## src/rtl/pipeline_hazard_regs_pkg.sv

```systemverilog
// Shared constants and types for the fetch/decode/execute pipeline registers.
package pipeline_hazard_regs_pkg;

   localparam logic [31:0] NOP_INSTR = 32'h0000_0013;

   localparam int unsigned CTRL_REG_WRITE = 0;
   localparam int unsigned CTRL_MEM_WRITE = 1;
   localparam int unsigned CTRL_MEM_READ  = 2;

   localparam int unsigned CTRL_W_DEF = 12;

   // Default-width decoded control bundle; reg_write is bit 0.
   typedef struct packed {
      logic [CTRL_W_DEF-4:0] other;
      logic                  mem_read;
      logic                  mem_write;
      logic                  reg_write;
   } ctrl_bundle_t;

endpackage

```

## src/rtl/pipeline_hazard_regs_pipe_reg_en_clr.sv

```systemverilog
// Generic pipeline register with synchronous clear (highest priority) and load enable.
module pipeline_hazard_regs_pipe_reg_en_clr #(
   parameter int unsigned       WIDTH   = 32,
   parameter logic [WIDTH-1:0]  RST_VAL = '0,
   parameter logic [WIDTH-1:0]  CLR_VAL = '0
) (
   input  logic             clk,
   input  logic             reset,
   input  logic             en,
   input  logic             clr,
   input  logic [WIDTH-1:0] d,
   output logic [WIDTH-1:0] q
);

   logic [WIDTH-1:0] q_q;
   logic [WIDTH-1:0] q_d;

   always_comb begin
      q_d = q_q;
      if (clr) begin
         q_d = CLR_VAL;
      end else if (en) begin
         q_d = d;
      end
   end

   always_ff @(posedge clk or posedge reset) begin
      if (reset) begin
         q_q <= RST_VAL;
      end else begin
         q_q <= q_d;
      end
   end

   assign q = q_q;

endmodule

```

## src/rtl/pipeline_hazard_regs.sv

```systemverilog
// PC, IF/ID and ID/EX registers driven by hazard stall/flush controls, with stall/flush counters.
module pipeline_hazard_regs
   import pipeline_hazard_regs_pkg::*;
#(
   parameter int unsigned      XLEN     = 32,
   parameter int unsigned      CTRL_W   = 12,
   parameter logic [XLEN-1:0]  RESET_PC = '0,
   parameter int unsigned      CNT_W    = 16
) (
   input  logic              clk,
   input  logic              reset,
   input  logic              stallF,
   input  logic              stallD,
   input  logic              FlushD,
   input  logic              FlushE,
   input  logic [XLEN-1:0]   PCNextF,
   input  logic [31:0]       InstrF,
   output logic [XLEN-1:0]   PCF,
   output logic [31:0]       InstrD,
   output logic [XLEN-1:0]   PCD,
   output logic [XLEN-1:0]   PCPlus4D,
   output logic              ValidD,
   input  logic [CTRL_W-1:0] CtrlD,
   input  logic [XLEN-1:0]   RD1D,
   input  logic [XLEN-1:0]   RD2D,
   input  logic [XLEN-1:0]   ImmExtD,
   input  logic [4:0]        Rs1D,
   input  logic [4:0]        Rs2D,
   input  logic [4:0]        RdD,
   output logic [CTRL_W-1:0] CtrlE,
   output logic [XLEN-1:0]   RD1E,
   output logic [XLEN-1:0]   RD2E,
   output logic [XLEN-1:0]   ImmExtE,
   output logic [XLEN-1:0]   PCE,
   output logic [XLEN-1:0]   PCPlus4E,
   output logic [4:0]        Rs1E,
   output logic [4:0]        Rs2E,
   output logic [4:0]        RdE,
   output logic              ValidE,
   output logic              MemReadE,
   output logic [CNT_W-1:0]  stall_cnt,
   output logic [CNT_W-1:0]  flush_cnt
);

   localparam int unsigned IFID_W = 32 + 2 * XLEN + 1;
   localparam int unsigned IDEX_W = CTRL_W + 5 * XLEN + 3 * 5 + 1;

   // A flushed IF/ID slot holds a NOP with zeroed PCs and a cleared valid bit.
   localparam logic [IFID_W-1:0] IFID_BUBBLE = {NOP_INSTR, {(2 * XLEN + 1){1'b0}}};

   logic [XLEN-1:0]   pcf;
   logic [XLEN-1:0]   pc_plus4_f;
   logic [IFID_W-1:0] ifid_d;
   logic [IFID_W-1:0] ifid_q;
   logic [IDEX_W-1:0] idex_d;
   logic [IDEX_W-1:0] idex_q;

   pipeline_hazard_regs_pipe_reg_en_clr #(
      .WIDTH   (XLEN),
      .RST_VAL (RESET_PC),
      .CLR_VAL (RESET_PC)
   ) u_pc_reg (
      .clk   (clk),
      .reset (reset),
      .en    (~stallF),
      .clr   (1'b0),
      .d     (PCNextF),
      .q     (pcf)
   );

   assign pc_plus4_f = pcf + XLEN'(4);
   assign ifid_d     = {InstrF, pcf, pc_plus4_f, 1'b1};

   pipeline_hazard_regs_pipe_reg_en_clr #(
      .WIDTH   (IFID_W),
      .RST_VAL (IFID_BUBBLE),
      .CLR_VAL (IFID_BUBBLE)
   ) u_ifid_reg (
      .clk   (clk),
      .reset (reset),
      .en    (~stallD),
      .clr   (FlushD),
      .d     (ifid_d),
      .q     (ifid_q)
   );

   assign PCF = pcf;
   assign {InstrD, PCD, PCPlus4D, ValidD} = ifid_q;

   // ID/EX never stalls; a flush turns the slot into an all-zero bubble.
   assign idex_d = {CtrlD, RD1D, RD2D, ImmExtD, PCD, PCPlus4D, Rs1D, Rs2D, RdD, ValidD};

   pipeline_hazard_regs_pipe_reg_en_clr #(
      .WIDTH   (IDEX_W),
      .RST_VAL ('0),
      .CLR_VAL ('0)
   ) u_idex_reg (
      .clk   (clk),
      .reset (reset),
      .en    (1'b1),
      .clr   (FlushE),
      .d     (idex_d),
      .q     (idex_q)
   );

   assign {CtrlE, RD1E, RD2E, ImmExtE, PCE, PCPlus4E, Rs1E, Rs2E, RdE, ValidE} = idex_q;
   assign MemReadE = CtrlE[CTRL_MEM_READ];

   logic [CNT_W-1:0] stall_cnt_q;
   logic [CNT_W-1:0] stall_cnt_d;
   logic [CNT_W-1:0] flush_cnt_q;
   logic [CNT_W-1:0] flush_cnt_d;

   // Free-running wrap-around event counters.
   always_comb begin
      stall_cnt_d = stall_cnt_q;
      flush_cnt_d = flush_cnt_q;
      if (stallD) begin
         stall_cnt_d = stall_cnt_q + CNT_W'(1);
      end
      if (FlushD) begin
         flush_cnt_d = flush_cnt_q + CNT_W'(1);
      end
   end

   always_ff @(posedge clk or posedge reset) begin
      if (reset) begin
         stall_cnt_q <= '0;
         flush_cnt_q <= '0;
      end else begin
         stall_cnt_q <= stall_cnt_d;
         flush_cnt_q <= flush_cnt_d;
      end
   end

   assign stall_cnt = stall_cnt_q;
   assign flush_cnt = flush_cnt_q;

endmodule

```

## config.mk

```make
export PLATFORM = ihp-sg13g2
export DESIGN_NAME = pipeline_hazard_regs
export DESIGN_NICKNAME = d
export VERILOG_FILES = /design/src/rtl/pipeline_hazard_regs_pkg.sv /design/src/rtl/pipeline_hazard_regs_pipe_reg_en_clr.sv /design/src/rtl/pipeline_hazard_regs.sv
export SDC_FILE = /design/constraint.sdc
export NUM_CORES = 1
export LEC_CHECK = 0
export BUFFER_PORTS_ARGS = -buffer_cell sg13g2_buf_1
export CAP_MARGIN = 0
export CORE_MARGIN = 25
export CORE_UTILIZATION = 30
export DETAILED_ROUTE_END_ITERATION = 16
export MAX_ROUTING_LAYER = Metal4
export PLACE_DENSITY = 0.55
export SLEW_MARGIN = 20
export SYNTH_ARGS = -nofsm -noshare
export SYNTH_HDL_FRONTEND = slang
export SYNTH_SLANG_ARGS = --single-unit
```

## constraint.sdc

```tcl
create_clock -name clk -period 18.4 [get_ports clk]
set_input_delay 2.76 -clock clk [delete_from_list [all_inputs] [get_ports clk]]
set_output_delay 2.76 -clock clk [all_outputs]
set_load 0.02 [all_outputs]
```

* Word level (Yosys, flattened, before mapping) *
Index checks and enable logic that the tools add are counted.

cells by class
  add/subtract/negate cells = 3
  multiply operators = 0
  div/mod/pow operators = 0
  $lt $le $gt $ge = 0
  equality and inequality tests = 1
  shift operators = 0
  muxes and demuxes = 3
  bitwise logic cells = 0
  reduce and logical (&&, ||, !) cells = 0

operators with widths
  cell                                           count
  2-to-1 mux 97 bit                              2
  2-to-1 mux 188 bit                             1
  adder 16 x 1 -> 16 bit, second input constant  2
  adder 32 x 3 -> 32 bit, second input constant  1
  != test 2 x 1 -> 1 bit, second input constant  1

storage, ports and cells
  bits in registers = 349
  latch bits = 0
  memory bits (writable) = 0
  memory bits (read-only) = 0
  input bits = 193
  output and inout bits = 350
  memories kept = 0

* Depth between registers and ports, before layout *
Gate-level depths: netlist (run 1).

  depth in word-level cells = 3
  gate-level depth with buffers = 7
  gate-level depth less buffers = 4

* Modules after synthesis *
Synthesis (run 1) repeated with hierarchy kept, for this count alone.

unflattened totals
  cells, all modules = 1,568
  area total of the unflattened synthesis = 29,367.9 um2

by module, submodules not included
  module                                              times used  cells each  area each (um2)  seq. area each (um2)
  pipeline_hazard_regs_pipe_reg_en_clr at u_idex_reg  1           816         15,230.1         9,209.9
  pipeline_hazard_regs_pipe_reg_en_clr at u_ifid_reg  1           424         7,983.4          4,751.9
  pipeline_hazard_regs                                1           188         3,322.2          1,567.6
  pipeline_hazard_regs_pipe_reg_en_clr at u_pc_reg    1           140         2,832.3          1,567.6

* Least setup slack after synthesis (run 1) *
No wires, ideal clock.

  path kind = input port to flip-flop
  start point = input port stallD
  end point = register stall_cnt_q[15] (netlist: stall_cnt[15])
  library setup time = 0.125 ns
  arrival time = 3.559 ns
  data required time = 18.275 ns
  slack = 14.717 ns
  cell stages on the path = 6
  path buffers = 2
  path through = buf_1 nand4_1 or3_1 buf_2 nor4_2 xor2_1

RTL lines
  what                  RTL line                     RTL
  start, declared       pipeline_hazard_regs.sv:13   input logic stallD,
  end signal, assigned  pipeline_hazard_regs.sv:131  stall_cnt_q <= stall_cnt_d;
  end, declared         pipeline_hazard_regs.sv:109  logic [CNT_W-1:0] stall_cnt_q;

==> impl_metrics.csv, run 1 <==
group,metric,value,unit
pwr,p_comb_share,7.8,%
pwr,p_sw,351,uW
synth,netlist.area_leader.share,69.5,%
synth,synth_compound_area_share,3.94,%
timing,maxSlewHeadroom,81.9,%
global_routing,grt-ovfl-total,0,
finish,fin_area,31100,um^2
timing,fin_crit_sh,24.0,%
timing,fmax,227,MHz
global_routing,grt_pass1_vias,11000,
timing,setup_slack,13.99,ns
synth,yosys-top-cells-count,"dfrbpq_1 (345), nor2b_1 (190), nand2_1 (135), a21oi_1 (88), buf_1 (69)",
synth,synth_fp_nets,1307,
clock_tree,numCtsBuffers,53,
synth,synth_seq_area_share,69.5,%
clock_tree,h-tree-depth,3,
synth,syn_area_per_cell,21.8,um^2
routing,avgRoutedWirePerCell,38.9,um
synth,synth-xor-area-share,2.33,%
placement,place_area,28400,um^2
worst_setup_path,cp.arrival,4.50,ns
global_routing,grt_first_pass_wirelength,96400,um
global_routing,antenna_found_initial,0,
worst_setup_path,startpoint_type,"input port",
synth,synth_comb_area_leader,"simple AND/OR/NAND/NOR gates",
routing,dr.pass1.iters,4,
pwr,clkPwrFrac,35.3,%
synth,synthTopCellsByArea,"dfrbpq_1 (69%), nor2b_1 (7.1%), nand2_1 (4.0%), a21oi_1 (3.3%), mux2_1 (2.5%)",
pwr,powerDensity,62.6,nW/um^2
synth,synth.most_common_cell,"dfrbpq_1",
clock_tree,clock_path_buffers,3,
timing,finalHoldViolCount,0,
routing,routed_wl,68700,um
timing,final.setup.tns,0,ns
routing,wl_metal3,33900,um
finish,utilization,39.1,%
synth,synthMuxAreaShare,2.54,%
hold_path,hold_path.class,"flip-flop to flip-flop",
finish,fillers,4864,
synth,synth_ff_type,"dfrbpq_1",
die,start_util,30.6,%
synth,synth.distinct_cells,28,
routing,route.metal4.wl,524,um
die,core_area,79500,um^2
worst_setup_path,worst_ep_required_time,18.49,ns
die,rows,74,
finish,nets,1955,
die,die_h,335,um
synth,syn_inst,1114,
die,ios,543,
finish,area_growth,27.7,%
worst_setup_path,critPathMaxFanout,8,
worst_setup_path,crit_type,"input port to asynchronous set/reset pin",
clock_tree,cts_hold_buf,0,
timing,fin_worst_skew,0.00726,ns
die,dieArea,112000,um^2
timing,setup_viol,0,
routing,ant_nets,0,
routing,vias_per_cell,5.66,
placement,gp_congestion,0.804,
synth,netlist_area,24300,um^2
clock_tree,post-cts-setup-buffers,0,
worst_setup_path,end_kind,"asynchronous set/reset pin",
clock_tree,clk_pin_slew,0.02,ns
placement,dp_hpwl,57300,um
flow_run,cap_violations,0,
clock_tree,clock-sinks,345,
status,run_status,"completed",
routing,top_layer,"Metal4",
routing,routed-via-count,10000,
synth,yosys.area.top_type,"dfrbpq_1",
clock_tree,clkLatencyLatePin,0.28,ns
finish,drive_above_1_share,3.91,%
routing,wl_metal2,34300,um
timing,slew_violations,0,
pwr,leakage,3.21,uW
routing,drc,0,
pwr,switching_share,18.1,%
synth,yosys.area_share.simple,17.8,%
timing,whs,0.273,ns
pwr,p_int,1590,uW
synth,ys_ff_latch,345,
timing,tightestPinTransition,0.454,ns
synth,yosys_warnings,1,
finish,antenna_cells,0,
clock_tree,root_buffer,"buf_16",
clock_tree,cts_tree,"built",
timing,rsz0062_at_grt,"false",
global_routing,grt_max_degree,9,
placement,portBuffers,542,
timing,post-route-min-period,4.41,ns
die,num_tap_cells,0,
pwr,power.share.sequential,56.9,%
routing,drtIter0Drc,546,
global_routing,grt_util_all_layers,10.8,%
placement,dp_slack,13.70,ns
timing,drv_fanout,0,
die,die_x,335,um
pwr,ir_worst_vdd,5210,uV
clock_tree,cts.repair.resized,0,
stage by stage:
stage / total power (uW) / cells
6_report: 1940 / 1766
5_1_grt: 2000 / 1766
4_1_cts: 1960 / 1766
3_5_place_dp: 1270 / 1707
3_3_place_gp: 1270 / 1707
2_1_floorplan: 1220 / 1114
final timing paths:
path                                from  slack, ns          endpoint  depth (start not counted)
max reg2reg                u_pc_reg.q[6]      16.49  u_ifid_reg.q[24]                          6
min in group asynchronous          reset       2.74  u_idex_reg.q[15]                          2
max in group clk                  stallD      14.25  u_ifid_reg.q[66]                         11
min                        stall_cnt[15]       0.27     stall_cnt[15]                          1
max                                reset      13.99  u_idex_reg.q[58]                          9
min reg2reg                stall_cnt[15]       0.27     stall_cnt[15]                          1
layout by cell type, fill, tap and decap left out:
cell type,count
nor4_2,11
dfrbpq_1,345
and3_1,6
a221oi_1,2
and4_1,6
nor2_1,41
or2_1,13
o21ai_1,13
nor4_1,19
nor2b_1,190
inv_1,20
buf_1,683
nor3_1,18
mux2_1,34
and2_1,6
or3_1,2
nand2_1,135
a21oi_1,88
nand3_1,18
nand2b_1,1
a21o_1,1
nand4_1,15
xnor2_1,26
or4_1,2
buf_16,58
xor2_1,13
registers in the layout (all words and copies together), names as in the netlist:
signal	flops
flush_cnt	16
u_ifid_reg.q	95
u_pc_reg.q	32
u_idex_reg.q	186
stall_cnt	16
power groups by stage:
| stage | clock, uW | combinational (uW) | sequential, uW |
|---|---|---|---|
| global route | 721 | 166 | 1110 |
| global placement | 0 | 153 | 1110 |
| detailed placement | 0 | 153 | 1120 |
| finish | 686 | 151 | 1110 |
| CTS | 693 | 154 | 1110 |
| floorplan | 0 | 61.8 | 1150 |
critical path: stages:
cell and delay [ns]:
buf_1 0.06, inv_1 0.08, buf_1 0.21, buf_1 0.23
buf_1 0.21, buf_1 0.23, buf_1 0.24, buf_1 0.24
buf_1 0.25
area by class of cell:
class / count / area, um^2 / share of cell area, %
flip-flops and latches: 345 / 16900 / 54.4
repair buffers: 683 / 4960 / 16.0
clock inverters: 1 / 5.44 / 0.0175
inverters: 19 / 103 / 0.333
multi-input cells: 660 / 6480 / 20.8
clock buffers: 58 / 2630 / 8.47
cell families (layout without fill, tap and decap cells):
logic type | count (synthesis) | in the layout
DFF | 345 | 345
xor gates and xnor gates | 39 | 39
AOI/OAI and AO/OA | 104 | 104
muxes | 34 | 34
buffers and inverters | 109 | 761
and+or+nand+nor | 483 | 483
per-layer routing:
layer | track usage, % | up-vias
Metal5 | - | -
Metal2 | 18.1 | 4699
Metal3 | 13.6 | 69
Metal1 | - | 5236
Metal4 | 0 | 0
(Power assumes the default switching activity.)
==> run 2: changes to the inputs <==
- clock period: 18.4 -> 4.4 ns (I/O delays scaled with it)
==> run 2 against run 1 <==
Largest cell class unchanged. Critical path depth decreased by 1. Total power increased to 4.2 times the previous value. Count of clock-buffer cells in the layout unchanged. Clock power increased to 4.2 times the previous value. Sequential share of layout area decreased by 0.054 points. Setup slack got worse by 11 ns. Critical path type is now input port to flip-flop. Critical endpoint is now u_ifid_reg.q[68].
==> impl_metrics.csv, run 2 (synthesis results as in run 1) <==
group,metric,value,unit
status,run_status,"completed",
finish,area_growth,27.8,%
timing,post-route-min-period,1.85,ns
worst_setup_path,startpoint,"stallD",
global_routing,grt_first_pass_wirelength,96500,um
clock_tree,root_buffer,"buf_16",
global_routing,grt_max_degree,9,
clock_tree,post-cts-setup-buffers,0,
worst_setup_path,ff2ff_setup_slack,2.56,ns
finish,final_common_cell,"buf_1",
pwr,p_sw,1480,uW
worst_setup_path,end_kind,"flip-flop",
timing,setup_viol,0,
routing,ant_nets,0,
timing,final.setup.tns,0,ns
pwr,clkPwrFrac,35.3,%
finish,drive_above_1_share,3.95,%
pwr,ir_worst_vdd,5850,uV
flow_run,cap_violations,0,
hold_path,hold_path.class,"flip-flop to flip-flop",
worst_setup_path,worst_ep_required_time,4.54,ns
routing,routed_wl,69000,um
routing,dr.pass1.iters,4,
clock_tree,cts_tree,"built",
timing,fmax,542,MHz
global_routing,grt-ovfl-total,0,
pwr,switching_share,18.2,%
clock_tree,clock_path_buffers,3,
global_routing,grt_pass1_vias,10900,
die,ios,543,
timing,drv_fanout,0,
clock_tree,clk_pin_slew,0.02,ns
finish,fin_cells,1770,
die,start_util,30.6,%
timing,finalHoldViolCount,0,
worst_setup_path,crit_end,"u_ifid_reg.q[68]",
worst_setup_path,startpoint_type,"input port",
die,die_x,335,um
worst_setup_path,r2r-start,"u_pc_reg.q[7]",
worst_setup_path,crit_type,"input port to flip-flop",
timing,rsz0062_at_grt,"false",
routing,drc,0,
die,die_h,335,um
pwr,leakage,3.21,uW
finish,layout.cells.most_common_list,"buf_1 (687), dfrbpq_1 (345), nor2b_1 (190)",
placement,gp_congestion,0.801,
global_routing,antenna_found_initial,0,
pwr,p_int,6650,uW
finish,largest_reg_flops,186,
timing,maxSlewHeadroom,79.2,%
placement,dp_hpwl,57600,um
placement,portBuffers,542,
clock_tree,numCtsBuffers,53,
clock_tree,clock-sinks,345,
clock_tree,clkLatencyLatePin,0.28,ns
die,num_tap_cells,0,
worst_setup_path,critPathMaxFanout,8,
die,core_area,79500,um^2
clock_tree,h-tree-depth,3,
pwr,p_comb_share,7.7,%
routing,vias_per_cell,5.71,
global_routing,grt_util_all_layers,10.8,%
pwr,powerDensity,261,nW/um^2
routing,routed-via-count,10100,
finish,antenna_cells,0,
die,rows,74,
worst_setup_path,cp.arrival,1.99,ns
routing,drtIter0Drc,501,
timing,fin_crit_sh,41.9,%
timing,slew_violations,0,
clock_tree,cts.repair.resized,0,
timing,fin_worst_skew,0.00555,ns
timing,tightestPinTransition,0.521,ns
pwr,power.share.sequential,57.0,%
clock_tree,cts_hold_buf,0,
placement,dp.cells,1711,
die,dieArea,112000,um^2
finish,nets,1959,
routing,avgRoutedWirePerCell,39.0,um
worst_setup_path,r2r_end,"u_ifid_reg.q[23]",
worst_setup_path,worstRegToRegCells,5,
==> run 2: critical path, stage by stage <==
cell	delay, ns
buf_1	0.17
buf_1	0.21
buf_1	0.19
buf_1	0.21
buf_1	0.21
buf_1	0.19
nand2_1	0.08
a21oi_1	0.08
==> run 2: area by class of cell <==
cell class | instances | area (um^2)
clock buffers | 58 | 2630
flip-flops and latches | 345 | 16900
repair buffers | 687 | 4990
fillers | 4859 | 48400
inverters | 19 | 105
multi-input cells | 660 | 6480
clock inverters | 1 | 5.44
==> run 2: worst min path at each step <==
stage,from,endpoint,slack [ns],cells after the start
2_1_floorplan,u_ifid_reg.q[65],u_ifid_reg.q[65],0.29,2
3_3_place_gp,stall_cnt[15],stall_cnt[15],0.27,1
3_5_place_dp,stall_cnt[15],stall_cnt[15],0.27,1
4_1_cts,u_ifid_reg.q[0],u_idex_reg.q[0],0.27,2
5_1_grt,stall_cnt[15],stall_cnt[15],0.29,1
6_report,u_ifid_reg.q[0],u_idex_reg.q[0],0.27,2
==> run 2: through the flow <==
step                setup slack, ns  util, %  cell area (um^2)  power, uW  hold slack, ns
finish                         2.55     39.1             31100       8130           0.274
global route                   2.42     39.1             31100       8370           0.293
CTS                            2.54     39.1             31100       8180           0.272
detailed placement             2.29     35.8             28500       5300           0.268
global placement               2.33     35.8             28500       5300           0.269
floorplan                     0.601        -             24300       5030           0.291
==> run 2: layer usage <==
layer   routed length, um  global-route usage [%]  part of all wire, %
Metal4               1080                  0.0454                  1.6
Metal5                  0                       -                    0
Metal3              34500                    13.8                   50
Metal2              33400                    17.9                   48
==> run 2: power groups by stage <==
stage               combinational (uW)  sequential (uW)  clock [uW]
finish                             629             4630        2870
CTS                                641             4640        2900
global placement                   636             4660           0
global route                       689             4660        3020
detailed placement                 639             4670           0
floorplan                          258             4780           0
==> run 3: changes to the inputs <==
- clock period: 4.4 -> 1.7 ns (I/O delays scaled with it)
==> run 3 against run 2 <==
Critical path depth fell by 2. Total power rose to 2.6 times the previous value. Routed wire length is 2.4% higher. Via count rose by 0.90%. Utilization is 0.54 points higher.
==> impl_metrics.csv, run 3 (synthesis results as in run 1) <==
group,metric,value,unit
worst_setup_path,worst_ep_required_time,1.83,ns
worst_setup_path,cp_common_cell,"buf_1",
flow_run,cap_violations,0,
clock_tree,h-tree-depth,3,
global_routing,grt_first_pass_wirelength,98000,um
worst_setup_path,end_kind,"flip-flop",
finish,antenna_cells,0,
clock_tree,clock-sinks,345,
worst_setup_path,cp_cell_sequence,"buf_1 -> nand4_1 -> buf_1 -> nor3_1 -> a21oi_1 -> nor4_1",
finish,final_common_cell,"buf_1",
clock_tree,root_buffer,"buf_16",
clock_tree,cts.repair.resized,0,
worst_setup_path,r2r-start,"u_pc_reg.q[6]",
pwr,powerDensity,669,nW/um^2
worst_setup_path,crit_type,"flip-flop to flip-flop",
die,rows,74,
timing,final.setup.tns,0,ns
routing,avgRoutedWirePerCell,39.0,um
timing,tightestPinTransition,0.389,ns
clock_tree,clkLatencyLatePin,0.28,ns
die,die_x,335,um
worst_setup_path,slowest_delay,0.33,ns
worst_setup_path,ff2ff_setup_slack,0.30,ns
worst_setup_path,cp.arrival,1.53,ns
global_routing,grt_pass1_vias,10900,
hold_path,min_from,"CtrlD[0]",
routing,ant_nets,0,
global_routing,grt-ovfl-total,0,
routing,drtIter0Drc,421,
timing,fin_crit_sh,82.4,%
hold_path,hold_end,"u_idex_reg.q[176]",
worst_setup_path,r2r_end,"u_ifid_reg.q[27]",
worst_setup_path,crit_slowest_cell,"nand4_1",
clock_tree,clock_path_buffers,3,
finish,fillers,4846,
timing,fmax,714,MHz
hold_path,min_path_cells,2,
clock_tree,cts_tree,"built",
timing,fin_worst_skew,0.00816,ns
global_routing,grt_max_degree,9,
routing,routed_wl,70600,um
placement,portBuffers,542,
timing,rsz0062_at_grt,"false",
finish,layout.cells.most_common_list,"buf_1 (701), dfrbpq_1 (345), nor2b_1 (190)",
timing,setup_viol,0,
worst_setup_path,startpoint_type,"flip-flop",
timing,slew_violations,0,
routing,dr.pass1.iters,4,
finish,largest_reg_flops,186,
timing,finalHoldViolCount,0,
worst_setup_path,path_buf_inv,2,
worst_setup_path,critPathMaxFanout,8,
die,num_tap_cells,0,
timing,maxSlewHeadroom,84.5,%
status,run_status,"completed",
clock_tree,post-cts-setup-buffers,0,
finish,utilization,39.7,%
worst_setup_path,crit_family,"simple AND/OR/NAND/NOR gates",
pwr,leakage,3.19,uW
worst_setup_path,worstRegToRegCells,6,
die,dieArea,112000,um^2
die,die_h,335,um
die,ios,543,
global_routing,grt_util_all_layers,11.1,%
routing,drc,0,
die,start_util,30.6,%
finish,drive_above_1_share,5.30,%
clock_tree,clk_pin_slew,0.03,ns
pwr,ir_worst_vdd,6060,uV
routing,vias_per_cell,5.63,
routing,routed-via-count,10200,
hold_path,hold_path.class,"input port to flip-flop",
placement,gp_congestion,0.810,
finish,nets,1999,
clock_tree,numCtsBuffers,53,
placement,dp_hpwl,59200,um
timing,drv_fanout,0,
clock_tree,cts_hold_buf,0,
die,core_area,79500,um^2
timing,post-route-min-period,1.40,ns
finish,area_growth,29.6,%
global_routing,antenna_found_initial,0,
## run 3: report_power, final
group / internal [uW] / switching (uW) / total [uW]
Combinational: 626 / 1100 / 1720
Clock: 4960 / 2460 / 7420
Sequential: 11700 / 297 / 11900
## run 3: worst max-delay path by stage
stage	from	slack, ns	to	cells after the start
6_report	u_pc_reg.q[6]	0.30	u_ifid_reg.q[27]	6
3_5_place_dp	u_pc_reg.q[22]	0.26	u_ifid_reg.q[31]	5
5_1_grt	u_pc_reg.q[6]	0.1	u_ifid_reg.q[27]	6
2_1_floorplan	u_pc_reg.q[4]	0.47	u_ifid_reg.q[17]	7
3_3_place_gp	u_pc_reg.q[22]	0.27	u_ifid_reg.q[31]	5
4_1_cts	u_pc_reg.q[22]	0.27	u_ifid_reg.q[31]	5
## run 3: through the flow
stage	area [um^2]	hold slack, ns	setup slack (ns)	total power, uW	cells
2_1_floorplan	24300	0.291	0.474	12900	1114
3_3_place_gp	28900	0.269	0.272	13800	1751
3_5_place_dp	28900	0.274	0.262	13800	1751
4_1_cts	31500	0.0599	0.275	21200	1810
5_1_grt	31500	0.0630	0.0954	21700	1810
6_report	31500	0.118	0.300	21100	1810
## run 3: final cells by class
type                            instances  area, um^2  area share (%)
Timing Repair Buffer                  727        5410            17.1
Sequential cell                       345       16900            53.6
Clock inverter                          1        5.44          0.0173
Clock buffer                           58        2630            8.34
Inverter                               19         116           0.368
Multi-Input combinational cell        660        6480            20.5
## run 3: per-layer routing
layer	track usage, %	vias up	routed length [um]	part of all wire (%)
Metal2	18.6	4802	35700	51
Metal4	0.0757	0	527	0.75
Metal3	13.9	89	34400	49
Metal1	-	5306	-	-
Metal5	-	-	0	0
## run 3: worst register-to-register path, delay by kind of cell, from the launching register on
| family | cells | stage delay (ns) |
|---|---|---|
| AOI/OAI and AO/OA | 1 | 0.10 |
| buffers and inverters | 2 | 0.35 |
| DFF | 1 | 0.18 |
| and+or+nand+nor | 3 | 0.63 |
